Note: the PDK is modified. The flow below ran on IHP SG13G2 with a modified .lib file, in which the cells' delays, pin capacitances and power were randomly rescaled. The results are therefore not those of the original IHP SG13G2. The other PDK files (.lef, .gds, wire RC) are unchanged.

**src/rtl/mem_bist_ctrl.sv**
```systemverilog
// Memory BIST sequencer: writes a seeded address pattern into an R x C x N array, reads it back and counts mismatches.
// Optional first-failure capture ports are enabled with `define MEMBIST_FAIL_CAPTURE_EN.
module mem_bist_ctrl #(
   parameter int unsigned R = 4,
   parameter int unsigned C = 4,
   parameter int unsigned N = 4
) (
   input  logic                       clk,
   input  logic                       rst,
   input  logic                       start,
   input  logic [N-1:0]               seed,
   output logic                       busy,
   output logic                       done,
   output logic                       pass,
   output logic [$clog2(R*C+1)-1:0]   err_cnt,
   output logic                       req,
   output logic                       rw,
   output logic                       cs,
   output logic [N-1:0]               Qi,
   output logic [$clog2(R)-1:0]       ar,
   output logic [$clog2(C)-1:0]       ac,
`ifdef MEMBIST_FAIL_CAPTURE_EN
   output logic [$clog2(R)-1:0]       fail_ar,
   output logic [$clog2(C)-1:0]       fail_ac,
   output logic [N-1:0]               fail_data,
`endif
   input  logic [N-1:0]               Qa,
   input  logic                       valid
);

   localparam int unsigned RW    = $clog2(R);
   localparam int unsigned CW    = $clog2(C);
   localparam int unsigned EW    = $clog2(R*C+1);
   localparam int unsigned CELLS = R*C;

   typedef enum logic [2:0] {S_IDLE, S_WR, S_RD, S_CMP, S_DONE} state_e;

   state_e          state_q, state_d;
   logic [RW-1:0]   ar_q, ar_d;
   logic [CW-1:0]   ac_q, ac_d;
   logic [N-1:0]    seed_q, seed_d;
   logic [EW-1:0]   err_q, err_d;
   logic [N-1:0]    qi_q, qi_d;
   logic            req_q, req_d;
   logic            rw_q, rw_d;
   logic            cs_q, cs_d;
   logic            busy_q, busy_d;
   logic            done_q, done_d;
   logic            pass_q, pass_d;

   logic            last_col_c;
   logic            last_cell_c;
   logic [RW-1:0]   nxt_ar_c;
   logic [CW-1:0]   nxt_ac_c;
   logic            mismatch_c;

`ifdef MEMBIST_FAIL_CAPTURE_EN
   logic            fail_seen_q, fail_seen_d;
   logic [RW-1:0]   fail_ar_q, fail_ar_d;
   logic [CW-1:0]   fail_ac_q, fail_ac_d;
   logic [N-1:0]    fail_data_q, fail_data_d;
`endif

   // Pattern word for a cell: seed plus linear row-major index, truncated to N bits.
   function automatic logic [N-1:0] exp_word(input logic [N-1:0] s,
                                             input logic [RW-1:0] r,
                                             input logic [CW-1:0] c);
      return N'(32'(s) + 32'(r) * C + 32'(c));
   endfunction

   // Row-major address stepping, column fastest.
   always_comb begin
      last_col_c  = (ac_q == CW'(C-1));
      last_cell_c = last_col_c && (ar_q == RW'(R-1));
      nxt_ac_c    = last_col_c ? '0 : ac_q + CW'(1);
      nxt_ar_c    = last_col_c ? ar_q + RW'(1) : ar_q;
      mismatch_c  = !valid || (Qa != exp_word(seed_q, ar_q, ac_q));
   end

   always_comb begin
      state_d = state_q;
      ar_d    = ar_q;
      ac_d    = ac_q;
      seed_d  = seed_q;
      err_d   = err_q;
      qi_d    = '0;
      req_d   = 1'b0;
      rw_d    = 1'b0;
      cs_d    = 1'b0;
`ifdef MEMBIST_FAIL_CAPTURE_EN
      fail_seen_d = fail_seen_q;
      fail_ar_d   = fail_ar_q;
      fail_ac_d   = fail_ac_q;
      fail_data_d = fail_data_q;
`endif
      case (state_q)
         S_IDLE, S_DONE: begin
            ar_d = '0;
            ac_d = '0;
            if (start) begin
               seed_d  = seed;
               err_d   = '0;
               state_d = S_WR;
               cs_d    = 1'b1;
               req_d   = 1'b1;
               qi_d    = exp_word(seed, '0, '0);
`ifdef MEMBIST_FAIL_CAPTURE_EN
               fail_seen_d = 1'b0;
               fail_ar_d   = '0;
               fail_ac_d   = '0;
               fail_data_d = '0;
`endif
            end
         end
         S_WR: begin
            cs_d  = 1'b1;
            req_d = 1'b1;
            if (last_cell_c) begin
               state_d = S_RD;
               ar_d    = '0;
               ac_d    = '0;
               rw_d    = 1'b1;
            end else begin
               ar_d = nxt_ar_c;
               ac_d = nxt_ac_c;
               qi_d = exp_word(seed_q, nxt_ar_c, nxt_ac_c);
            end
         end
         S_RD: begin
            state_d = S_CMP;
            cs_d    = 1'b1;
         end
         S_CMP: begin
            if (mismatch_c && (err_q != EW'(CELLS))) begin
               err_d = err_q + EW'(1);
            end
`ifdef MEMBIST_FAIL_CAPTURE_EN
            if (mismatch_c && !fail_seen_q) begin
               fail_seen_d = 1'b1;
               fail_ar_d   = ar_q;
               fail_ac_d   = ac_q;
               fail_data_d = Qa;
            end
`endif
            if (last_cell_c) begin
               state_d = S_DONE;
               ar_d    = '0;
               ac_d    = '0;
            end else begin
               state_d = S_RD;
               ar_d    = nxt_ar_c;
               ac_d    = nxt_ac_c;
               cs_d    = 1'b1;
               req_d   = 1'b1;
               rw_d    = 1'b1;
            end
         end
         default: state_d = S_IDLE;
      endcase
      busy_d = (state_d == S_WR) || (state_d == S_RD) || (state_d == S_CMP);
      done_d = (state_d == S_DONE);
      pass_d = done_d && (err_d == '0);
   end

   always_ff @(posedge clk) begin
      if (rst) begin
         state_q <= S_IDLE;
         ar_q    <= '0;
         ac_q    <= '0;
         seed_q  <= '0;
         err_q   <= '0;
         qi_q    <= '0;
         req_q   <= 1'b0;
         rw_q    <= 1'b0;
         cs_q    <= 1'b0;
         busy_q  <= 1'b0;
         done_q  <= 1'b0;
         pass_q  <= 1'b0;
`ifdef MEMBIST_FAIL_CAPTURE_EN
         fail_seen_q <= 1'b0;
         fail_ar_q   <= '0;
         fail_ac_q   <= '0;
         fail_data_q <= '0;
`endif
      end else begin
         state_q <= state_d;
         ar_q    <= ar_d;
         ac_q    <= ac_d;
         seed_q  <= seed_d;
         err_q   <= err_d;
         qi_q    <= qi_d;
         req_q   <= req_d;
         rw_q    <= rw_d;
         cs_q    <= cs_d;
         busy_q  <= busy_d;
         done_q  <= done_d;
         pass_q  <= pass_d;
`ifdef MEMBIST_FAIL_CAPTURE_EN
         fail_seen_q <= fail_seen_d;
         fail_ar_q   <= fail_ar_d;
         fail_ac_q   <= fail_ac_d;
         fail_data_q <= fail_data_d;
`endif
      end
   end

   assign busy    = busy_q;
   assign done    = done_q;
   assign pass    = pass_q;
   assign err_cnt = err_q;
   assign req     = req_q;
   assign rw      = rw_q;
   assign cs      = cs_q;
   assign Qi      = qi_q;
   assign ar      = ar_q;
   assign ac      = ac_q;
`ifdef MEMBIST_FAIL_CAPTURE_EN
   assign fail_ar   = fail_ar_q;
   assign fail_ac   = fail_ac_q;
   assign fail_data = fail_data_q;
`endif

endmodule
```
**config.mk**
```make
export PLATFORM = ihp-sg13g2
export DESIGN_NAME = mem_bist_ctrl
export DESIGN_NICKNAME = d
export VERILOG_FILES = /design/src/rtl/mem_bist_ctrl.sv
export SDC_FILE = /design/constraint.sdc
export NUM_CORES = 1
export LEC_CHECK = 0
export ABC_CLOCK_PERIOD_IN_PS = 1300
export BUFFER_PORTS_ARGS = -buffer_cell sg13g2_buf_2
export CAP_MARGIN = 10
export CORE_UTILIZATION = 55
export CTS_BUF_LIST = sg13g2_buf_16
export CTS_CLUSTER_SIZE = 6
export DETAILED_ROUTE_END_ITERATION = 16
export HOLD_SLACK_MARGIN = 0.12
export LIB_FILES = /design/modified/sg13g2_stdcell_typ_1p20V_25C.lib
export PLACE_DENSITY = 0.8
export SYNTH_ARGS = -nofsm -noshare
export SYNTH_HDL_FRONTEND = slang
export SYNTH_SLANG_ARGS = --single-unit
```
**constraint.sdc**
```tcl
create_clock -name clk -period 1.3 [get_ports clk]
set_input_delay 0.26 -clock clk [delete_from_list [all_inputs] [get_ports clk]]
set_output_delay 0.26 -clock clk [all_outputs]
set_load 0.05 [all_outputs]
```
**ihp-sg13g2_excerpts/config.mk**
```make
# Some lines of ihp-sg13g2/config.mk
# The design's config.mk overrides what is set with ?=.
export DONT_USE_CELLS += \
sg13g2_lgcp_1 \
sg13g2_sighold \
sg13g2_slgcp_1 \
sg13g2_dfrbp_2
export IO_PLACER_V ?= Metal2
export IO_PLACER_H ?= Metal3
export MIN_ROUTING_LAYER    ?= Metal2
export MAX_ROUTING_LAYER    ?= Metal5
```
**ihp-sg13g2_excerpts/tech.lef**
```lef
# Some lines of ihp-sg13g2/lef/sg13g2_tech.lef
LAYER Metal1
  TYPE ROUTING ;
  DIRECTION HORIZONTAL ;
  PITCH 0.42 ;
  WIDTH 0.16 ;
END Metal1
LAYER Metal2
  TYPE ROUTING ;
  DIRECTION VERTICAL ;
  PITCH 0.48 ;
  WIDTH 0.20 ;
END Metal2
LAYER Metal3
  TYPE ROUTING ;
  DIRECTION HORIZONTAL ;
  PITCH 0.42 ;
  WIDTH 0.20 ;
END Metal3
LAYER Metal4
  TYPE ROUTING ;
  DIRECTION VERTICAL ;
  PITCH 0.48 ;
  WIDTH 0.20 ;
END Metal4
LAYER Metal5
  TYPE ROUTING ;
  DIRECTION HORIZONTAL ;
  PITCH 0.42 ;
  WIDTH 0.20 ;
END Metal5
# Some lines of ihp-sg13g2/lef/sg13g2_stdcell.lef
SITE CoreSite
  CLASS CORE ;
  SIZE 0.48 BY 3.78 ;
END CoreSite
```
**ihp-sg13g2_excerpts/setRC.tcl**
```tcl
# Some lines of ihp-sg13g2/setRC.tcl
# Resistance in kohm and capacitance in pF, per um of wire. Final timing uses extracted values instead.
set_layer_rc -layer Metal2 -resistance 2.53519E-03 -capacitance 1.69121E-04
set_layer_rc -layer Metal3 -resistance 1.54329E-03 -capacitance 1.82832E-04
set_layer_rc -layer Metal4 -resistance 6.31424E-04 -capacitance 1.66454E-04
set_layer_rc -layer Metal5 -resistance 6.84051E-04 -capacitance 8.57431E-05
set_wire_rc -signal -resistance 2.07259E-03 -capacitance 1.73072E-04
set_wire_rc -clock -resistance 2.48603E-03 -capacitance 1.44812E-04
```
**ihp-sg13g2_excerpts/modified/cells.lib**
```liberty
/* modified .lib (not the original values) */
/* An excerpt, not the whole library; the values are the modified ones that the flow read. It holds,
   for a selection of cell families, the type with the most total area after synthesis (run 1). Some
   cells of the worst setup path after synthesis (run 1) are included. Some of that path's arcs have
   their delay table, with only the index points near the path's slews and loads. Where several
   tables fit an arc's edges, the slowest sets its delay; tables that set no delay on this path are
   left out. The other tables are samples, cut to their first index points. Everything else is left
   out. */
/* /design/modified/sg13g2_stdcell_typ_1p20V_25C.lib (modified) */
library (sg13g2_stdcell_typ_1p20V_25C) {
  delay_model : table_lookup;
  capacitive_load_unit (1,pf);
  leakage_power_unit : "1pW";
  time_unit : "1ns";
  voltage_unit : "1V";
  nom_voltage : 1.2;
  power_lut_template (POWER_7x7ds1) {
    variable_1 : input_transition_time;
    variable_2 : total_output_net_capacitance;
  }
  lu_table_template (TIMING_DELAY_7x7ds1) {
    variable_1 : input_net_transition;
    variable_2 : total_output_net_capacitance;
  }
  power_lut_template (passive_POWER_7x1ds1) {
    variable_1 : input_transition_time;
  }
  cell (sg13g2_a21oi_1) {
    area : 9.072;
    cell_leakage_power : 68.6862;
    pin (Y) {
      direction : "output";
      function : "!((A1*A2)+B1)";
      max_capacitance : 0.3;
      timing () {
        related_pin : "A1";
        timing_sense : negative_unate;
        timing_type : combinational;
        cell_rise (TIMING_DELAY_7x7ds1) {
          index_1 ("0.0186, 0.0966");
          index_2 ("0.001, 0.0234");
          values ( \
            "0.0408119, 0.155472", \
            "0.0632036, 0.183711" \
          );
        }
      }
      internal_power () {
        related_pin : "B1";
        rise_power (POWER_7x7ds1) {
          index_1 ("0.0186, 0.0966");
          index_2 ("0.001, 0.0234");
          values ( \
            "0.00410089, 0.0049191", \
            "0.00399219, 0.00446402" \
          );
        }
      }
    }
    pin (A1) {
      direction : "input";
      capacitance : 0.00322489;
      rise_capacitance : 0.00319493;
      fall_capacitance : 0.00325485;
    }
    pin (A2) {
      direction : "input";
      capacitance : 0.00326295;
      rise_capacitance : 0.00331253;
      fall_capacitance : 0.00321338;
    }
    pin (B1) {
      direction : "input";
      capacitance : 0.00307977;
      rise_capacitance : 0.00315522;
      fall_capacitance : 0.00300434;
    }
  }
  cell (sg13g2_and2_1) {
    area : 9.072;
    cell_leakage_power : 154.123;
    pin (X) {
      direction : "output";
      function : "(A*B)";
      max_capacitance : 0.3;
    }
    pin (A) {
      direction : "input";
      capacitance : 0.00261884;
      rise_capacitance : 0.0026207;
      fall_capacitance : 0.00261696;
    }
    pin (B) {
      direction : "input";
      capacitance : 0.0026122;
      rise_capacitance : 0.00266718;
      fall_capacitance : 0.00255722;
    }
  }
  cell (sg13g2_and4_1) {
    area : 14.5152;
    pin (X) {
      direction : "output";
      function : "(A*B*C*D)";
      max_capacitance : 0.3;
      timing () {
        related_pin : "A";
        timing_sense : positive_unate;
        timing_type : combinational;
        cell_fall (TIMING_DELAY_7x7ds1) {
          index_1 ("0.0186, 0.0966");
          index_2 ("0.001, 0.0234");
          values ( \
            "0.0470235, 0.0891952", \
            "0.0734699, 0.116603" \
          );
        }
      }
    }
    pin (A) {
      direction : "input";
      capacitance : 0.00244086;
      rise_capacitance : 0.00242709;
      fall_capacitance : 0.00245463;
    }
    pin (B) {
      direction : "input";
      capacitance : 0.00257066;
      rise_capacitance : 0.00260617;
      fall_capacitance : 0.00253515;
    }
    pin (C) {
      direction : "input";
      capacitance : 0.00256593;
      rise_capacitance : 0.00261102;
      fall_capacitance : 0.00252083;
    }
    pin (D) {
      direction : "input";
      capacitance : 0.00257412;
      rise_capacitance : 0.00262894;
      fall_capacitance : 0.0025193;
    }
  }
  cell (sg13g2_buf_1) {
    area : 7.2576;
    cell_leakage_power : 98.1821;
    pin (X) {
      direction : "output";
      function : "A";
      max_capacitance : 0.3;
      timing () {
        related_pin : "A";
        timing_sense : positive_unate;
        timing_type : combinational;
        cell_rise (TIMING_DELAY_7x7ds1) {
          index_1 ("0.0186, 0.0966, 0.174");
          index_2 ("0.001, 0.0234, 0.039");
          values ( \
            "0.0342936, 0.0795673, 0.109635", \
            "0.0572523, 0.102967, 0.133084", \
            "0.0716137, 0.117838, 0.147897" \
          );
        }
      }
    }
    pin (A) {
      direction : "input";
      capacitance : 0.00233129;
      rise_capacitance : 0.00236151;
      fall_capacitance : 0.00230107;
    }
  }
  cell (sg13g2_dfrbpq_1) {
    area : 48.9888;
    cell_leakage_power : 439.044;
    pin (Q) {
      direction : "output";
      function : "IQ";
      max_capacitance : 0.3;
      timing () {
        related_pin : "CLK";
        timing_sense : non_unate;
        timing_type : rising_edge;
        cell_rise (TIMING_DELAY_7x7ds1) {
          index_1 ("0.0186, 0.0966, 0.174");
          index_2 ("0.039, 0.0648, 0.108");
          values ( \
            "0.230439, 0.292966, 0.396967", \
            "0.263727, 0.325942, 0.430012", \
            "0.285944, 0.34815, 0.452188" \
          );
        }
      }
    }
    pin (CLK) {
      direction : "input";
      capacitance : 0.00274198;
      rise_capacitance : 0.00293966;
      fall_capacitance : 0.00251136;
      internal_power () {
        rise_power (passive_POWER_7x1ds1) {
          index_1 ("0.0186, 0.0966, 0.174");
          values ( \
            "0.0195528, 0.0188691, 0.0189158" \
          );
        }
      }
    }
    pin (D) {
      direction : "input";
      capacitance : 0.00140542;
      rise_capacitance : 0.00139543;
      fall_capacitance : 0.00141542;
    }
    pin (RESET_B) {
      direction : "input";
      capacitance : 0.00503579;
      rise_capacitance : 0.00504562;
      fall_capacitance : 0.0050276;
    }
    ff (IQ,IQN) {
      clear : "RESET_B'";
      clocked_on : "CLK";
      next_state : "D";
    }
  }
  cell (sg13g2_inv_1) {
    area : 5.4432;
    cell_leakage_power : 59.853;
    pin (Y) {
      direction : "output";
      function : "!(A)";
      max_capacitance : 0.3;
      timing () {
        related_pin : "A";
        timing_sense : negative_unate;
        timing_type : combinational;
        cell_rise (TIMING_DELAY_7x7ds1) {
          index_1 ("0.0186, 0.0966");
          index_2 ("0.001, 0.0234, 0.039");
          values ( \
            "0.0189195, 0.0781051, 0.117886", \
            "0.0366467, 0.117189, 0.158555" \
          );
        }
      }
    }
    pin (A) {
      direction : "input";
      capacitance : 0.00266673;
      rise_capacitance : 0.00271486;
      fall_capacitance : 0.00261861;
    }
  }
  cell (sg13g2_mux2_1) {
    area : 18.144;
    cell_leakage_power : 293.143;
    pin (X) {
      direction : "output";
      function : "(!S*A0)+(S*A1)";
      max_capacitance : 0.3;
      timing () {
        related_pin : "S";
        timing_sense : negative_unate;
        timing_type : combinational;
        when : "(A0 * !A1)";
        cell_fall (TIMING_DELAY_7x7ds1) {
          index_1 ("0.0186, 0.0966, 0.174, 0.3294");
          index_2 ("0.001, 0.0234, 0.039");
          values ( \
            "0.099797, 0.147372, 0.173384", \
            "0.123834, 0.171358, 0.197457", \
            "0.139152, 0.18659, 0.212797", \
            "0.161123, 0.208629, 0.234764" \
          );
        }
      }
    }
    pin (A0) {
      direction : "input";
      capacitance : 0.00261372;
      rise_capacitance : 0.00265363;
      fall_capacitance : 0.0025738;
    }
    pin (A1) {
      direction : "input";
      capacitance : 0.00271153;
      rise_capacitance : 0.00275129;
      fall_capacitance : 0.00267178;
    }
    pin (S) {
      direction : "input";
      capacitance : 0.00474729;
      rise_capacitance : 0.00479079;
      fall_capacitance : 0.00470379;
    }
  }
  cell (sg13g2_nand2_1) {
    area : 7.2576;
    cell_leakage_power : 54.4346;
    pin (Y) {
      direction : "output";
      function : "!(A*B)";
      max_capacitance : 0.3;
      internal_power () {
        related_pin : "B";
        rise_power (POWER_7x7ds1) {
          index_1 ("0.0186, 0.0966");
          index_2 ("0.001, 0.0234");
          values ( \
            "0.00187979, 0.00202197", \
            "0.00173278, 0.00189078" \
          );
        }
      }
    }
    pin (A) {
      direction : "input";
      capacitance : 0.00308795;
      rise_capacitance : 0.00313257;
      fall_capacitance : 0.00304332;
    }
    pin (B) {
      direction : "input";
      capacitance : 0.00318659;
      rise_capacitance : 0.00331275;
      fall_capacitance : 0.00306041;
    }
  }
  cell (sg13g2_nand4_1) {
    area : 10.8864;
    pin (Y) {
      direction : "output";
      function : "!(A*B*C*D)";
      max_capacitance : 0.3;
      timing () {
        related_pin : "D";
        timing_sense : negative_unate;
        timing_type : combinational;
        cell_fall (TIMING_DELAY_7x7ds1) {
          index_1 ("0.0186, 0.0966");
          index_2 ("0.001, 0.0234");
          values ( \
            "0.0912519, 0.286979", \
            "0.119673, 0.318984" \
          );
        }
      }
    }
    pin (A) {
      direction : "input";
      capacitance : 0.003072;
      rise_capacitance : 0.00310564;
      fall_capacitance : 0.00303835;
    }
    pin (B) {
      direction : "input";
      capacitance : 0.00322106;
      rise_capacitance : 0.00332447;
      fall_capacitance : 0.00311765;
    }
    pin (C) {
      direction : "input";
      capacitance : 0.0032411;
      rise_capacitance : 0.00335811;
      fall_capacitance : 0.0031241;
    }
    pin (D) {
      direction : "input";
      capacitance : 0.00320929;
      rise_capacitance : 0.00333976;
      fall_capacitance : 0.00307884;
    }
  }
  cell (sg13g2_nor2_1) {
    area : 7.2576;
    cell_leakage_power : 97.8497;
    pin (Y) {
      direction : "output";
      function : "!(A+B)";
      max_capacitance : 0.3;
      timing () {
        related_pin : "A";
        timing_sense : negative_unate;
        timing_type : combinational;
        cell_rise (TIMING_DELAY_7x7ds1) {
          index_1 ("0.0186, 0.0966, 0.174");
          index_2 ("0.001, 0.0234, 0.039");
          values ( \
            "0.0360752, 0.148709, 0.225919", \
            "0.0564251, 0.175474, 0.252944", \
            "0.0674825, 0.198829, 0.277286" \
          );
        }
      }
    }
    pin (A) {
      direction : "input";
      capacitance : 0.00237173;
      rise_capacitance : 0.0023495;
      fall_capacitance : 0.00239396;
    }
    pin (B) {
      direction : "input";
      capacitance : 0.00227687;
      rise_capacitance : 0.00233436;
      fall_capacitance : 0.00221937;
    }
  }
  cell (sg13g2_o21ai_1) {
    area : 9.072;
    cell_leakage_power : 150.702;
    pin (Y) {
      direction : "output";
      function : "!((A1+A2)*B1)";
      max_capacitance : 0.3;
      timing () {
        related_pin : "A2";
        timing_sense : negative_unate;
        timing_type : combinational;
        cell_rise (TIMING_DELAY_7x7ds1) {
          index_1 ("0.0966, 0.174");
          index_2 ("0.001, 0.0234");
          values ( \
            "0.0544964, 0.156235", \
            "0.067296, 0.177813" \
          );
        }
      }
    }
    pin (A1) {
      direction : "input";
      capacitance : 0.00316926;
      rise_capacitance : 0.00325633;
      fall_capacitance : 0.00308218;
    }
    pin (A2) {
      direction : "input";
      capacitance : 0.00314016;
      rise_capacitance : 0.00331589;
      fall_capacitance : 0.00296444;
    }
    pin (B1) {
      direction : "input";
      capacitance : 0.00301705;
      rise_capacitance : 0.00310164;
      fall_capacitance : 0.00293246;
    }
  }
  cell (sg13g2_or3_2) {
    area : 14.5152;
    cell_leakage_power : 127.789;
    pin (X) {
      direction : "output";
      function : "(A+B+C)";
      max_capacitance : 0.6;
      timing () {
        related_pin : "A";
        timing_sense : positive_unate;
        timing_type : combinational;
        cell_rise (TIMING_DELAY_7x7ds1) {
          index_1 ("0.0186, 0.0966");
          index_2 ("0.001, 0.0468, 0.078");
          values ( \
            "0.0685112, 0.136276, 0.176689", \
            "0.108785, 0.1772, 0.217496" \
          );
        }
      }
    }
    pin (A) {
      direction : "input";
      capacitance : 0.00250812;
      rise_capacitance : 0.00251616;
      fall_capacitance : 0.00250007;
    }
    pin (B) {
      direction : "input";
      capacitance : 0.00244589;
      rise_capacitance : 0.00247964;
      fall_capacitance : 0.00241215;
    }
    pin (C) {
      direction : "input";
      capacitance : 0.00232481;
      rise_capacitance : 0.00242015;
      fall_capacitance : 0.00222947;
    }
  }
  cell (sg13g2_tiehi) {
    area : 7.2576;
    cell_leakage_power : 58.6468;
    pin (L_HI) {
      direction : "output";
      function : "1";
    }
  }
  cell (sg13g2_xnor2_1) {
    area : 14.5152;
    cell_leakage_power : 151.918;
    pin (Y) {
      direction : "output";
      function : "!(A^B)";
      max_capacitance : 0.3;
    }
    pin (A) {
      direction : "input";
      capacitance : 0.00612775;
      rise_capacitance : 0.00616393;
      fall_capacitance : 0.00609157;
    }
    pin (B) {
      direction : "input";
      capacitance : 0.00554626;
      rise_capacitance : 0.00556947;
      fall_capacitance : 0.00552304;
    }
  }
  cell (sg13g2_xor2_1) {
    area : 14.5152;
    pin (X) {
      direction : "output";
      function : "(A^B)";
      max_capacitance : 0.3;
      timing () {
        related_pin : "B";
        timing_sense : positive_unate;
        timing_type : combinational;
        when : "!A";
        cell_rise (TIMING_DELAY_7x7ds1) {
          index_1 ("0.0966, 0.174");
          index_2 ("0.001, 0.0234");
          values ( \
            "0.0923731, 0.206047", \
            "0.110897, 0.224637" \
          );
        }
      }
    }
    pin (A) {
      direction : "input";
      capacitance : 0.00626234;
      rise_capacitance : 0.00633688;
      fall_capacitance : 0.0061878;
    }
    pin (B) {
      direction : "input";
      capacitance : 0.00559781;
      rise_capacitance : 0.00568628;
      fall_capacitance : 0.00550935;
    }
  }
}
```
Results with the modified .lib:
=== Word-level counts from Yosys, hierarchy flattened ===
Cells that the tools add are included.

* Add/sub/neg operators: 7
* Multiply operators: 0
* Div/mod/pow operators: 0
* Order comparisons: 0
* Eq/ne operators: 12
* Shift-type cells: 0
* Multiplexer cells: 22
* Bitwise logic cells: 0
* Reduce and logical (&&, ||, !) cells: 14

{| class="wikitable"
|+ Operator list
! kind !! count
|-
| == test 3 x 2 -> 1 bit, second input constant || 4
|-
| case mux 3 bit (4 select lines) || 1
|-
| two-way mux 5 bit || 2
|-
| case mux 5 bit (2 select lines) || 1
|-
| two-way mux 3 bit || 3
|-
| adder 4 x 2 -> 4 bit || 2
|-
| adder 4 bit || 2
|-
| two-way mux 2 bit || 4
|-
| two-way mux 4 bit || 2
|-
| case mux 2 bit (2 select lines) || 2
|-
| case mux 4 bit (2 select lines) || 1
|-
| == test 3 x 1 -> 1 bit, second input constant || 2
|-
| == test 3 bit, second input constant || 2
|-
| case mux 1 bit (3 select lines) || 2
|-
| OR reduction 2 bit || 3
|-
| adder 5 x 1 -> 5 bit, second input constant || 1
|-
| zero test 5 bit || 1
|-
| != test 5 bit, second input constant || 1
|-
| adder 2 x 1 -> 2 bit, second input constant || 2
|-
| == test 2 bit, second input constant || 2
|-
| != test 4 bit || 1
|-
| logical AND 1 bit || 3
|-
| zero test 3 bit || 1
|-
| logical OR 1 bit || 3
|-
| other kinds (5) || 7
|}

* Flip-flop bits (word level): 26
* Latch bits: 0
* Memory bits (writable): 0
* Bits in read-only memories: 0
* Logic and storage cells: 67
* Memories: 0

=== Depth between registers and ports, before layout ===
Gate-level depths: netlist (run 1).

* Depth in word-level cells: 9
* Gate-level depth with buffers: 8
* Mapped depth without buffers: 7

=== Least setup slack after synthesis (run 1) ===
No wires, ideal clock.

* Path kind: flip-flop to flip-flop
* Start point: register ar_q[0] (netlist: ar[0])
* End point: register pass_q (netlist: pass)
* Library setup time: 0.101 ns
* Arrival time: 1.187 ns
* Required time: 1.199 ns
* Path slack: 0.012 ns
* Stages on the path, launching flop included: 8
* Period minus slack after synthesis: 1.288 ns
* Cell sequence: dfrbpq_1 xnor2_1 xor2_1 xnor2_1 nand4_1 o21ai_1 mux2_1 and4_1

* Longest elaborated chain between the ends: 9
* Elaborated cells between the ends (all ways): 15
* Classes of those cells: add/sub (2); eq/ne (3); mux (5); reduce/logical (5)

{| class="wikitable"
|+ Ends and longest elaborated chain
! element !! line !! source
|-
| start, declared || 39 || <nowiki>logic [RW-1:0] ar_q, ar_d;</nowiki>
|-
| start signal, assigned || 187 || <nowiki>ar_q <= ar_d;</nowiki>
|-
| adder 4 bit || 68 || <nowiki>return N'(32'(s) + 32'(r) * C + 32'(c));</nowiki>
|-
| adder 4 x 2 -> 4 bit || 68 ||
|-
| != test 4 bit || 77 || <nowiki>mismatch_c = !valid || (Qa != exp_word(seed_q, ar_q, ac_q));</nowiki>
|-
| logical OR 1 bit || 77 ||
|-
| logical AND 1 bit || 134 || <nowiki>if (mismatch_c && (err_q != EW'(CELLS))) begin</nowiki>
|-
| two-way mux 5 bit || 134 ||
|-
| case mux 5 bit (2 select lines) || 96 || <nowiki>case (state_q)</nowiki>
|-
| zero test 5 bit || 162 || <nowiki>pass_d = done_d && (err_d == '0);</nowiki>
|-
| logical AND 1 bit * || 162 ||
|-
| end signal, assigned || 197 || <nowiki>pass_q <= pass_d;</nowiki>
|-
| end, declared || 49 || <nowiki>logic pass_q, pass_d;</nowiki>
|}

Every way passes the cells marked *; elsewhere a longest branch is shown, timed or not.
A chain may end at the register's enable or synchronous reset.

=== Final worst setup path (run 1) ===
* Start point: register seed_q[1]
* End point: register pass_q (netlist: pass)

* Longest elaborated chain between the ends: 9

{| class="wikitable"
|+ Ends and longest elaborated chain
! element !! line !! source
|-
| start, declared || 41 || <nowiki>logic [N-1:0] seed_q, seed_d;</nowiki>
|-
| start signal, assigned || 170 || <nowiki>seed_q <= '0;</nowiki>
|-
| start signal, assigned || 189 || <nowiki>seed_q <= seed_d;</nowiki>
|-
| adder 4 bit || 68 ||
|-
| adder 4 x 2 -> 4 bit || 68 ||
|-
| != test 4 bit || 77 ||
|-
| logical OR 1 bit || 77 ||
|-
| logical AND 1 bit || 134 ||
|-
| two-way mux 5 bit || 134 ||
|-
| case mux 5 bit (2 select lines) || 96 ||
|-
| zero test 5 bit || 162 ||
|-
| logical AND 1 bit || 162 ||
|}

No other way between the ends.

=== Use of the excerpt's cells after synthesis (run 1) ===
{| class="wikitable"
|+ Instances and area
! library cell !! count !! area of all instances (um^2)
|-
| dfrbpq_1 || 25 || 1224.7
|-
| a21oi_1 || 20 || 181.4
|-
| nand2_1 || 24 || 174.2
|-
| xnor2_1 || 9 || 130.6
|-
| o21ai_1 || 13 || 117.9
|-
| nor2_1 || 16 || 116.1
|-
| xor2_1 || 7 || 101.6
|-
| mux2_1 || 5 || 90.7
|-
| and2_1 || 8 || 72.6
|-
| buf_1 || 7 || 50.8
|-
| or3_2 || 2 || 29.0
|-
| and4_1 || 1 || 14.5
|-
| nand4_1 || 1 || 10.9
|-
| tiehi || 1 || 7.3
|-
| inv_1 || 1 || 5.4
|-
| other types (13) || 35 || 372.0
|-
| all cells || 175 || 2699.8
|}

=== Cell delays on the worst setup path before layout (run 1) ===
No wires, ideal clock.

* Path kind: flip-flop to flip-flop
* Launch clock arrival: 0.0000 ns

{| class="wikitable"
|+ Arc by arc
! library cell !! arc !! edges !! input slew (ns) !! fanout !! output load (pF) !! cell delay (ns) !! arrival at the output (ns)
|-
| dfrbpq_1 || CLK->Q || rise->rise || 0.0000 || 9 || 0.0760 || 0.3121 || 0.3121
|-
| xnor2_1 || B->Y || rise->rise || 0.2732 || 3 || 0.0113 || 0.1666 || 0.4787
|-
| xor2_1 || B->X || rise->rise || 0.1391 || 1 || 0.0056 || 0.1258 || 0.6045
|-
| xnor2_1 || B->Y || rise->rise || 0.0663 || 1 || 0.0033 || 0.0825 || 0.6870
|-
| nand4_1 || D->Y || rise->fall || 0.0569 || 3 || 0.0089 || 0.1748 || 0.8618
|-
| o21ai_1 || A2->Y || fall->rise || 0.1486 || 5 || 0.0163 || 0.1364 || 0.9982
|-
| mux2_1 || S->X || rise->fall || 0.1266 || 2 || 0.0047 || 0.1376 || 1.1358
|-
| and4_1 || A->X || fall->fall || 0.0295 || 1 || 0.0014 || 0.0515 || 1.1873
|}

* Arrival time: 1.1873 ns
* Required time: 1.1992 ns
* Path slack: 0.0119 ns

Results with the modified .lib:
==> results.txt, run 1 <==
- Final hold analysis gives a worst-case slack of 293 ps.
* DRC errors left: 0
* Power density normalized to cell area: 868 nW/um2
- For this run, the leading register cell type out of synthesis is sg13g2_dfrbpq_1.
- Boundary pin count: 31
* Count of distinct cell types in the synthesized netlist: 28
- Crit path required time: 1290 ps
- The most critical setup path has its startpoint at seed_q[1]$_SDFFE_PP0P_.
- The library cell used most frequently in the layout, excluding fill and tap cells, is sg13g2_buf_2.
- Total number of vias: 1393
* End of the worst register-to-register path: pass$_SDFF_PP0_
* Leakage power figure: about 100 nW
- The filler cells instantiated in the layout total 226.
- Routability congestion estimate: 0.471
- The tree built by TritonCTS fans out to 25 sinks.
- Die Span Y: 105 um
- Summed over all layers, the global routing overflow is 0.
* Commonest cells after routing, fill and taps aside: 32 x sg13g2_buf_2, 25 x sg13g2_dfrbpq_1, 25 x sg13g2_tiehi, 24 x sg13g2_nand2_1, 20 x sg13g2_a21oi_1
- The later pin in the worst-skew pair is clocked with a latency of ~90 ps.
* Peak per-stage delay on the critical path: around 200 ps
* Vias in the first global route: between 1000 and 1500
- Gr usage total: 7.01%
* Post-CTS resize count: 0
* Clock transition at the registers of the reported paths: 20 ps
- The largest individual stage delay along the critical path comes from the cell sg13g2_dfrbpq_1.
- Overall routed net length: 5240 um
- In this run the critical register-to-register path is launched from seed_q[1]$_SDFFE_PP0P_.
- Number of hold buffers added after CTS: 0
- The initial antenna violation count was 0.
* Wire length on Metal4: 298 um
* Number of cells on the worst reg-to-reg path: 9
- TritonCTS built the clock tree.
- Dividing the detail-routed wire length by the instance count gives 21.8 um.
- Summed over all instances, the cell type with the most area after synthesis is sg13g2_dfrbpq_1.
- Maximum frequency from static timing analysis: 0.839 GHz
- Flip-flop and latch count after synthesis: 25
- STA classifies the critical path startpoint as a flip-flop.
- Ordered list of cells on the worst path: xor2_1 -> xnor2_1 -> xnor2_1 -> nand4_1 -> buf_2 -> o21ai_1 -> buf_2 -> mux2_1 -> and4_1
* Arrival time of the worst setup path: 1180 ps
- Core Util, Final: 71.9%
- Cells with a size suffix above 1 make up roughly 16% of the layout.
- Half-perimeter wire length after detailed placement: 4130 um
- Area contributors post-synth: sg13g2_dfrbpq_1 45%, sg13g2_a21oi_1 6.7%, sg13g2_nand2_1 6.5%
* Initial cell density of the core: about 57%
- The count of cells in the finished layout, fillers not included, comes to 241.
- Critical path endpoint category: flip-flop
- The initialized floorplan defines 18 standard-cell rows.
* Slew Limit Fails: 0
* Pins over their fanout limit: 0
- After synthesis, the largest area contributor takes up 45.4% of total cell area.
* Number of I/O port buffers: 30
- For this block, the initial DRC count from the detailed router was 100.
- The mapped netlist covers 2700 um2.
- Buffer cell driving the clock tree root: sg13g2_buf_16
- Unrepaired setup endpoints after global routing: no
* Yosys warning total: 1
* Type of the most critical hold path: in2reg
- For the pin with the worst max-slew slack, the measured transition is 206 ps.
- Setup violations remaining at the end of the flow were counted as 0.
* Maximum capacitance violations: 0
* Max_slew headroom: 91.8%
- Number of diodes: 0
- Number of vias per cell after detailed routing: 5.78
* Worst setup skew after layout: 1.54 ps
- Gate count of the mapped netlist: 175
- VDD sags by at most 13.4 mV.
- Type of the worst setup path: reg2reg
- In this run the register-to-register setup slack is 110 ps.
- Post-layout net count: 252
- Core ar.: 4740 um2
* Number of endpoints with negative hold slack in the final report: 0
- Residual antenna-violating net count after detailed routing: 0
- Clock Path Buffers: 2
- Chip Width: 105 um
- A synthesized cell averages 15.4 um2.
- Number of tap cells inserted: 0
- After detailed routing, the wire length on Metal2 is approximately 2800 um.
- The worst path needs about 1200 ps of the cycle, external delays included.
- In this run, placement finished with an instance count of 230.
- The final critical path takes up 91.7% of the cycle.
- Critical path fanouts, max: 7
- The first TritonRoute pass finished after 4 iterations.
* Portion of the post-synthesis area used by sequential elements: approximately 45%
- Number of CTS-inserted buffers: 5
* CP endpoint: pass$_SDFF_PP0_
* Area growth from synthesis to final layout: 26.1%
* Area of the die: around 11000 um2
- After detailed routing, the Metal3 layer carries 2110 um of wire.
- Total power after layout: 2.95 mW
* Largest net degree at the start of global routing: 9
* Result of the run: finished clean
- Deepest level of the CTS H-tree: 2
* First-pass GRT wire length: 8370 um
[power by group]
part	total, mW	switching (mW)	internal, mW
clock network	0.823	0.228	0.594
registers	1.93	0.0163	1.91
logic	0.201	0.118	0.0836
[cell usage after synthesis, types with 3 or more instances]
master	instances
sg13g2_nor2b_1	3
sg13g2_or2_1	3
sg13g2_nor2_1	16
sg13g2_and2_1	8
sg13g2_xor2_1	7
sg13g2_xnor2_1	9
sg13g2_nand2b_1	3
sg13g2_nand2_1	24
sg13g2_nand3_1	5
sg13g2_mux2_1	5
sg13g2_o21ai_1	13
sg13g2_buf_1	7
sg13g2_dfrbpq_1	25
sg13g2_a21oi_1	20
sg13g2_nor3_1	7
sg13g2_and3_1	4
sg13g2_nor4_1	3
[critical path, delay by kind of cell (launching register included)]
kind | cells | cell delay, ps
mux | 1 | 120
xor+xnor | 3 | 400
compound gates | 1 | 60
simple gates | 2 | 160
flops | 1 | 200
buf+inv | 2 | 160
[per-stage QoR]
step	setup TNS, ps	setup WS (ps)	cell area, um2
2_1_floorplan	0	11.9	2870
4_1_cts	0	59.7	3390
3_3_place_gp	0	56.2	3140
3_5_place_dp	-209	-60.3	3140
6_report	0	108	3400
5_1_grt	0	7.46	3400
[per-layer routing]
layer	track usage, %	vias up	part of all wire [%]
Metal2	19.6	615	54
Metal3	9.72	53	40
Metal1	-	725	-
Metal4	0	0	5.7
Metal5	0	-	0
[registers in the layout, summed over array words and instances, names as in the netlist]
signal / cells
Qi: 4
pass: 1
ar: 2
req: 1
ac: 2
err_cnt: 5
rw: 1
cs: 1
state_q: 3
busy: 1
seed_q: 4
[timing repair]
item,CTS,global route
setup endpoints to repair,5,5
hold endpoints to repair,0,0
pin swaps,1,2
setup buffers,1,2
[cell type report]
class | instances | area (um2) | share of cell area [%]
Clock buffer | 5 | 227 | 6.66
Tie cell | 25 | 181 | 5.33
Clock inverter | 3 | 16.3 | 0.480
Inverter | 1 | 5.44 | 0.160
Sequential cell | 25 | 1220 | 36.0
Multi-Input combinational cell | 139 | 1380 | 40.5
Timing Repair Buffer | 43 | 370 | 10.9
[logic make-up after synthesis]
| group | share of synthesized area, % |
|---|---|
| AND/OR/NAND/NOR | 26.5 |
| AO/OA/AOI/OAI | 12.6 |
| flip-flops | 45.4 |
| XOR/XNOR | 8.60 |
| buffers and inverters | 3.29 |
| multiplexers | 3.36 |
| other | 0.269 |
[worst min-delay path by stage]
stage                     slack [ps]                endpoint              startpoint  cells after the start
final                            290           rw$_SDFF_PP0_                     rst                      2
after detailed placement         300   state_q[1]$_SDFF_PP0_   state_q[1]$_SDFF_PP0_                      2
after CTS                        290           rw$_SDFF_PP0_                     rst                      2
after floorplan                  280  seed_q[3]$_SDFFE_PP0P_  seed_q[3]$_SDFFE_PP0P_                      2
after global routing             300           rw$_SDFF_PP0_                     rst                      2
after global placement           300   state_q[1]$_SDFF_PP0_   state_q[1]$_SDFF_PP0_                      2
Note: power is estimated with default switching activity, not from simulation.
==> inputs of run 2 (changes only) <==
--- a/config.mk
+++ b/config.mk
@@ -10,11 +10,13 @@
 export CAP_MARGIN = 10
 export CORE_UTILIZATION = 55
 export CTS_BUF_LIST = sg13g2_buf_16
+export CTS_CLUSTER_DIAMETER = 200
 export CTS_CLUSTER_SIZE = 6
 export DETAILED_ROUTE_END_ITERATION = 16
 export HOLD_SLACK_MARGIN = 0.12
 export LIB_FILES = /design/modified/sg13g2_stdcell_typ_1p20V_25C.lib
 export PLACE_DENSITY = 0.8
+export REMOVE_ABC_BUFFERS = 1
 export SYNTH_ARGS = -nofsm -noshare
 export SYNTH_HDL_FRONTEND = slang
 export SYNTH_SLANG_ARGS = --single-unit
Results with the modified .lib:
==> run 2 against run 1 <==
  * Combinational power about the same
  * Flip-flop and latch count did not move
  * Register-to-register slack about the same
  * Non-clock buffer count unchanged
  * Sequential share of layout area is essentially flat
  * Total power about the same
  * Clock power is 0.9% higher
  * Global-route usage down 0.28 points
  * Critical endpoint unchanged
  * Largest power group unchanged
  * Highest routed layer unchanged
==> results.txt, run 2 (synthesis gave the netlist of run 1 again) <==
- Result of the run: finished clean
* Total cell area at the placement stage: 3140 um2 (+0.23%)
- The number of clock sinks seen by CTS is 25 (unchanged).
- Clock Path Buffers: 2 (unchanged)
- The maximum number of pins on one net before global-route repair is 9 (unchanged).
- Post-Route Hold Slack: 300 ps (+6.81 ps)
- The setup path with the least slack is of type reg2reg.
- The count of final setup violators was 0 (unchanged).
- The average vias per placed instance is 5.58 (-3.4%).
- The detail-routed net length per standard cell is 20.7 um (-5.0%).
* Number of CTS-inserted buffers: 5 (unchanged)
- Post-CTS resize count: 0 (unchanged)
- The total of max-cap violations came to 0 (unchanged).
* Type of the most critical hold path: reg2reg
- The initial antenna violation count came to 0 (unchanged).
- The power density over cell area was 869 nW/um2 (+0.11%).
- Aggregate global routing overflow: 0 (unchanged)
- Post-layout net count: 252 (unchanged)
- The cell count after placement was 231 (+0.43%).
* Clock tree from TritonCTS: built
* Gr usage total: 6.73% (-0.28 points)
- Fraction of final layout cells sized beyond drive strength 1: 15.8% (-0.41 points)
* Non-filler instance count after layout: 241 (unchanged)
- The area enclosed by the die boundary is 11000 um2 (unchanged).
- Maximum VDD drop: 6.72 mV (-50%)
- The final routed DRC violation total came to 0 (unchanged).
- The share of the clock period used by the worst path after layout was 91.8% (about the same).
- The critical-path maximum fanout is 7 (unchanged).
- Total number of vias: 1345 (-3.4%)
- Detailed Route Iter0 Violations: 86 (-14%)
* Leakage power figure: 98.4 nW (about the same)
- In the layout the commonest cells are 31 x sg13g2_buf_2, 25 x sg13g2_dfrbpq_1, 25 x sg13g2_tiehi, 24 x sg13g2_nand2_1, 20 x sg13g2_a21oi_1.
- The core footprint was 4740 um2 (unchanged).
- Final Worst Setup Slack: 107 ps (-0.687 ps)
* Length of the first detailed-routing pass in iterations: 4 (unchanged)
- Deepest level of the CTS H-tree: 2 (unchanged)
- Slew Limit Fails: 0 (unchanged)
- Residual antenna-violating net count after detailed routing: 0 (unchanged)
- Maximum frequency from static timing analysis: 0.838 GHz (about the same)
- The site row count was 18 (unchanged).
* Die Span Y: 105 um (unchanged)
- The flip-flop count of the largest register, all copies and words added was 5 (unchanged).
* Slew at the pin with the worst max-slew slack: 212 ps (+5.77 ps)
* Initial cell density of the core: 57.0% (unchanged)
* Min cycle time layout: 1190 ps (+0.687 ps)
- The required time of the critical path came to 1290 ps (about the same).
- The critical path arrival was 1180 ps (about the same).
- Critical path endpoint category: flip-flop
- Number of I/O port buffers: 30 (unchanged)
* Vias in the first global route: 1287 (-3.2%)
- The worst setup path is launched from a flip-flop.
- Pre-CTS setup slack: 45.3 ps (+106 ps)
- Area growth from synthesis to final layout: 26.0% (about the same)
* Clock transition at the registers of the reported paths: 20 ps (about the same)
- The worst slew slack as a fraction of its limit is 91.5% (-0.23 points).
- The filler cell count came to 227 (+0.44%).
- Worst setup skew after layout: 1.46 ps (-0.0827 ps)
- The die boundary width came to 105 um (unchanged).
- The number of endpoints with negative hold slack in the final report is 0 (unchanged).
- The number of diodes added for antenna fixing is 0 (unchanged).
- The area of all placed cells without fillers was 3400 um2 (about the same).
* Pins over their fanout limit: 0 (unchanged)
- The library cell used most frequently in the layout, excluding fill and tap cells, is sg13g2_buf_2.
* First-pass GRT wire length: 8050 um (-3.9%)
- The top-level port count was 31 (unchanged).
- Routability congestion estimate: 0.474 (+0.62%)
* Unrepaired setup endpoints after global routing: no
- The worst-skew pair later-pin latency is 90 ps (about the same).
- The half-perimeter wire length after detailed placement is 4010 um (-3.0%).
- Overall routed net length: 4980 um (-5.0%)
* Number of tap cells inserted: 0 (unchanged)
- Buffer cell driving the clock tree root: sg13g2_buf_16
[run 2: cell count changes in the layout (fill, tap and decap cells not counted)]
cell          before  now
sg13g2_buf_1      11   12
sg13g2_buf_2      32   31
[run 2: cell type report]
cell class	instances	area (um2)	area share, %
multi-input cells	139	1380	40.5
flip-flops and latches	25	1220	36.0
repair buffers	43	368	10.8
clock buffers	5	227	6.67
tie cells	25	181	5.33
clock inverters	3	16.3	0.480
inverters	1	5.44	0.160
[run 2: layer usage]
| metal | wire length [um] | vias to the layer above | track usage (%) |
|---|---|---|---|
| Metal2 | 2840 | 588 | 18.6 |
| Metal1 | - | 719 | - |
| Metal4 | 155 | 0 | 0 |
| Metal5 | 0 | - | 0 |
| Metal3 | 1990 | 38 | 9.49 |
[run 2: path summary, 6_finish.rpt]
| check | endpoint | cells after the start | slack [ps] | from |
|---|---|---|---|---|
| setup / recovery | pass$_SDFF_PP0_ | 7 | 110 | seed_q[1]$_SDFFE_PP0P_ |
| hold / removal | seed_q[3]$_SDFFE_PP0P_ | 2 | 300 | seed_q[3]$_SDFFE_PP0P_ |
| setup reg to reg | pass$_SDFF_PP0_ | 7 | 110 | seed_q[1]$_SDFFE_PP0P_ |
| hold reg to reg | seed_q[3]$_SDFFE_PP0P_ | 2 | 300 | seed_q[3]$_SDFFE_PP0P_ |
[run 2: what timing repair did]
item / CTS / global route
endpoints found under the setup margin: 0 / 4
hold endpoints to repair: 0 / 0
setup buffers: 0 / 2
hold buffers: 0 / 0
[run 2: critical path, stage by stage (launching register included)]
cell and delay [ps]:
sg13g2_dfrbpq_1 200, sg13g2_xor2_1 170, sg13g2_xnor2_1 110, sg13g2_xnor2_1 90, sg13g2_nand4_1 180, sg13g2_o21ai_1 130
sg13g2_mux2_1 90, sg13g2_and4_1 110
[run 2: report_power, final]
| group | total, mW | internal (mW) | switching [mW] |
|---|---|---|---|
| combinational | 0.198 | 0.0821 | 0.116 |
| clock | 0.830 | 0.595 | 0.235 |
| sequential | 1.93 | 1.91 | 0.0144 |
| total | 2.96 | 2.59 | 0.366 |
[run 2: per-stage QoR]
step	power, mW	setup TNS, ps	utilization [%]
2_1_floorplan	2.07	-3.20	-
4_1_cts	2.97	0	71.5
3_3_place_gp	2.13	0	66.4
6_report	2.96	0	71.8
5_1_grt	3.02	0	71.8
3_5_place_dp	2.13	0	66.4
==> inputs of run 3 (changes only) <==
--- a/config.mk
+++ b/config.mk
@@ -5,17 +5,19 @@
 export SDC_FILE = /design/constraint.sdc
 export NUM_CORES = 1
 export LEC_CHECK = 0
-export ABC_CLOCK_PERIOD_IN_PS = 1300
+export ABC_AREA = 1
+export ABC_CLOCK_PERIOD_IN_PS = 1000
 export BUFFER_PORTS_ARGS = -buffer_cell sg13g2_buf_2
 export CAP_MARGIN = 10
-export CORE_UTILIZATION = 55
+export CORE_UTILIZATION = 50
 export CTS_BUF_LIST = sg13g2_buf_16
 export CTS_CLUSTER_DIAMETER = 200
 export CTS_CLUSTER_SIZE = 6
 export DETAILED_ROUTE_END_ITERATION = 16
 export HOLD_SLACK_MARGIN = 0.12
 export LIB_FILES = /design/modified/sg13g2_stdcell_typ_1p20V_25C.lib
-export PLACE_DENSITY = 0.8
+export MAX_ROUTING_LAYER = Metal4
+export PLACE_DENSITY = 0.77
 export REMOVE_ABC_BUFFERS = 1
 export SYNTH_ARGS = -nofsm -noshare
 export SYNTH_HDL_FRONTEND = slang
==> constraint.sdc (replaced) <==
create_clock -name clk -period 1 [get_ports clk]
set_input_delay 0.2 -clock clk [delete_from_list [all_inputs] [get_ports clk]]
set_output_delay 0.2 -clock clk [all_outputs]
set_load 0.05 [all_outputs]
Results with the modified .lib:
==> run 3 against run 2 <==
  * The flow now finishes with violations (setup timing)
  * Non-clock buffer count up 36
  * Critical path depth is 8 higher
  * Total power increased by 31%
  * Combinational power is 48% higher
  * Clock skew grew 1.0 ps
  * Global-route usage rose by 2.8 points
  * Count of clock-buffer cells in the layout is the same
  * Highest routed layer unchanged
==> results.txt, run 3 <==
- The number of clock buffers inserted by TritonCTS was 5 (unchanged).
- The slack of the critical path is -296 ps (-403 ps).
- Counting stages on the worst path, the most repeated cell is sg13g2_o21ai_1.
- The core footprint came to 4870 um2 (+2.8%).
* Post-synth top area share: 47.1% (+1.8 points)
* Number of vias per cell after detailed routing: 5.44 (-2.5%)
- Detailed Route Iter0 Violations: 144 (+67%)
* Max_slew headroom: 94.2% (+2.6 points)
* Portion of total power attributed to sequential cells: 64.8% (-0.4 points)
* Critical path endpoint category: flip-flop
- Clock transition at the registers of the reported paths: 20 ps (about the same)
* Combinational fraction of design power: 7.6% (+0.9 points)
- Row count: 18 (unchanged)
* Arrival time of the worst setup path: 1280 ps (+100 ps)
* Power density normalized to cell area: 1040 nW/um2 (+20%)
- Unrepaired setup endpoints after global routing: yes
- Largest net degree at the start of global routing: 9 (unchanged)
- Leaving out fill and tap cells, the most frequent cell in the layout is sg13g2_buf_1.
* Number of hold buffers added after CTS: 0 (unchanged)
- Yosys warning total: 1 (unchanged)
* Number of I/O port buffers: 30 (unchanged)
* Area growth from synthesis to final layout: 43.0%
- Length of the first detailed-routing pass in iterations: 4 (unchanged)
- Gr usage total: 9.51% (+2.8 points)
* Pins over their fanout limit: 0 (unchanged)
- Number of tap cells inserted: 0 (unchanged)
- The net switching power of the design came to 0.485 mW (+32%).
- The post-route antenna net violation count is 0 (unchanged).
- The switching part of the total was 12.5% (+0.15 points).
- The checks that failed: setup timing.
- Type of the worst setup path: reg2reg
- Critical path fanouts, max: 6 (-1)
- Chip Width: 107 um (+1.9%)
- Aggregate negative setup slack: -1260 ps (-1260 ps)
- Leakage power figure: 87.8 nW (-11%)
- The area enclosed by the die boundary is 11500 um2 (+3.9%).
- The pre-CTS worst setup slack came to -160 ps (-205 ps).
- Clk pwr share: 27.7% (-0.4 points)
- Portion of the post-synthesis area used by sequential elements: 47.1% (+1.8 points)
- The min-delay analysis places its worst path in the category in2reg.
- Initial cell density of the core: 53.4% (-3.6 points)
* Antenna violations before repair: 0 (unchanged)
- In the layout the commonest cells are 42 x sg13g2_buf_1, 37 x sg13g2_buf_2, 31 x sg13g2_inv_1, 27 x sg13g2_nor2_1, 25 x sg13g2_tiehi.
* Number of diodes: 0 (unchanged)
- The vertical extent of the die came to 107 um (+1.9%).
- Ordered list of cells on the worst path: xnor2_1 -> buf_2 -> xnor2_1 -> and2_1 -> nor2_2 -> o21ai_1 -> o21ai_1 -> nor3_2 -> buf_1 -> buf_1 -> nor2_2 -> nor2_1 -> nor3_2 -> o21ai_1 -> nor2b_2
* Flip-flop and latch count after synthesis: 25 (unchanged)
* Vias in the first global route: 1468 (+14%)
* Fraction of final layout cells sized beyond drive strength 1: 25.2% (+9.4 points)
- Final setup violation count: 6 (+6)
- Mean Syn Cell Area: 14.0 um2 (-9.5%)
- The final layout net count came to 305 (+21%).
- Area contributors post-synth: sg13g2_dfrbpq_1 47%, sg13g2_nor2_1 9.8%, sg13g2_a21oi_1 7.7%
- Clock Path Buffers: 2 (unchanged)
* Number of endpoints with negative hold slack in the final report: 0 (unchanged)
* Crit path required time: 990 ps (-300 ps)
- Filler Cell Count: 236 (+4.0%)
* Cell with the biggest individual delay on the critical path: sg13g2_dfrbpq_2
* CTS sink count: 25 (unchanged)
- Top post-synthesis cells by count: 35 x sg13g2_nor2_1, 28 x sg13g2_inv_1, 25 x sg13g2_dfrbpq_1, 22 x sg13g2_a21oi_1, 15 x sg13g2_nand2_1
- Total power after layout: 3.87 mW (+31%)
* Clock tree from TritonCTS: built
* Average wire per cell in the routed design: 21.0 um (+1.7%)
* Library cell occupying the most area in the post-synthesis netlist: sg13g2_dfrbpq_1
- Peak per-stage delay on the critical path: 170 ps (-30 ps)
* Result of the run: finished with violations
- Boundary pin count: 31 (unchanged)
- The worst clock skew on the final layout is 2.50 ps (+1.04 ps).
- Min cycle time layout: 1300 ps (+103 ps)
* Internal power: 3.39 mW (+31%)
- The post-synth design cell area came to 2600 um2 (-3.8%).
- Non-filler instance count after layout: 294 (+22%)
- Number of flip-flops under the largest register name: 5 (unchanged)
- Total number of vias: 1600 (+19%)
* Final Cycle Share: 130% (+38 points)
* Aggregate global routing overflow: 0 (unchanged)
- Maximum capacitance violations: 0 (unchanged)
* Most common cell in the synthesized netlist: sg13g2_nor2_1
* Slew Limit Fails: 0 (unchanged)
- The fmax came to 0.772 GHz (-7.9%).
- Slew at the pin with the worst max-slew slack: 146 ps (-65.6 ps)
- STA classifies the critical path startpoint as a flip-flop.
- The wire length of the first global-routing pass came to 8520 um (+5.9%).
- Count of distinct cell types in the synthesized netlist: 24 (-14%)
- The number of instances in the synthesized netlist came to 186 (+6.3%).
- Overall routed net length: 6180 um (+24%)
- The root buffer cell chosen for the clock tree is sg13g2_buf_16.
- Routability congestion estimate: 0.579 (+22%)
- The final core utilization came to 76.4% (+4.5 points).
* Source-to-sink clock delay at the later pin of the worst-skew pair: 90 ps (about the same)
- Deepest level of the CTS H-tree: 2 (unchanged)
- The half-perimeter wire length after detailed placement came to 4090 um (+2.0%).
- Prevailing post-synth register cell: sg13g2_dfrbpq_1
- The final routed DRC violation total was 0 (unchanged).
* Cell total after placement: 275 (+19%)
- The worst ir drop on vdd came to 10.6 mV (+58%).
==> run 3: cell count changes after synthesis, sizes merged, moves of 5 or more <==
cell   before  now
inv         1   28
nor2       16   37
buf         9    3
nand2      24   18
nor3        7   13
xor2        7    1
mux2        5    0
==> run 3: path summary, 6_finish.rpt <==
path	from	end	slack (ps)	depth (start not counted)
setup / recovery	ac[1]$_SDFFE_PP0P_	pass$_SDFF_PP0_	-300	15
hold reg to reg	seed_q[0]$_SDFFE_PP0P_	seed_q[0]$_SDFFE_PP0P_	310	2
hold / removal	rst	busy$_SDFF_PP0_	240	2
setup reg to reg	ac[1]$_SDFFE_PP0P_	pass$_SDFF_PP0_	-300	15
==> run 3: kinds of logic (layout without fill, tap and decap cells) <==
logic type	Yosys count	in the layout	share of synthesized area [%]
other cells	1	25	0.279
simple gates	81	81	26.2
xor+xnor	9	9	5.03
flops	25	25	47.1
buf+inv	31	115	7.33
compound gates	39	39	14.0
==> run 3: cell type report <==
cell class	instances	area (um2)	share of cell area, %
Multi-Input combinational cell	129	1270	34.1
Timing Repair Buffer	79	640	17.2
Clock buffer	5	227	6.10
Tie cell	25	181	4.88
Sequential cell	25	1230	33.2
Clock inverter	3	16.3	0.439
Inverter	28	152	4.10
==> run 3: what timing repair did <==
item / 4_1_cts / 5_1_grt
setup buffers: 6 / 5
gates resized for setup: 8 / 19
endpoints found under the setup margin: 6 / 13
pin swaps: 4 / 10
==> run 3: power groups by stage <==
stage / combinational (mW) / sequential, mW / clock, mW
detailed placement: 0.261 / 2.51 / 0
global route: 0.317 / 2.51 / 1.12
finish: 0.293 / 2.51 / 1.07
CTS: 0.268 / 2.50 / 1.08
global placement: 0.258 / 2.51 / 0
floorplan: 0.120 / 2.56 / 0
==> run 3: stage by stage <==
stage                     instance area [um2]  hold WS (ps)
after floorplan                          2730           245
after global placement                   3280           297
after detailed placement                 3280           299
after CTS                                3610           228
after global routing                     3720           234
final                                    3720           240
==> run 3: per-layer routing <==
metal   wire length [um]  vias up  GRT usage [%]  part of all wire, %
Metal1                 -      807              -                    -
Metal2              3420      717           18.9                   55
Metal3              2230       76           9.51                   36
Metal4               529        0         0.0857                  8.6
Metal5                 0        -              -                    0
==> run 3: worst max-delay path: cells and delay by family, from the launching register on <==
family                    cells  cell delay [ps]
and+or+nand+nor               7              420
AOI/OAI and AO/OA             3              230
xor gates and xnor gates      2              200
DFF                           1              170
buffers and inverters         3              170
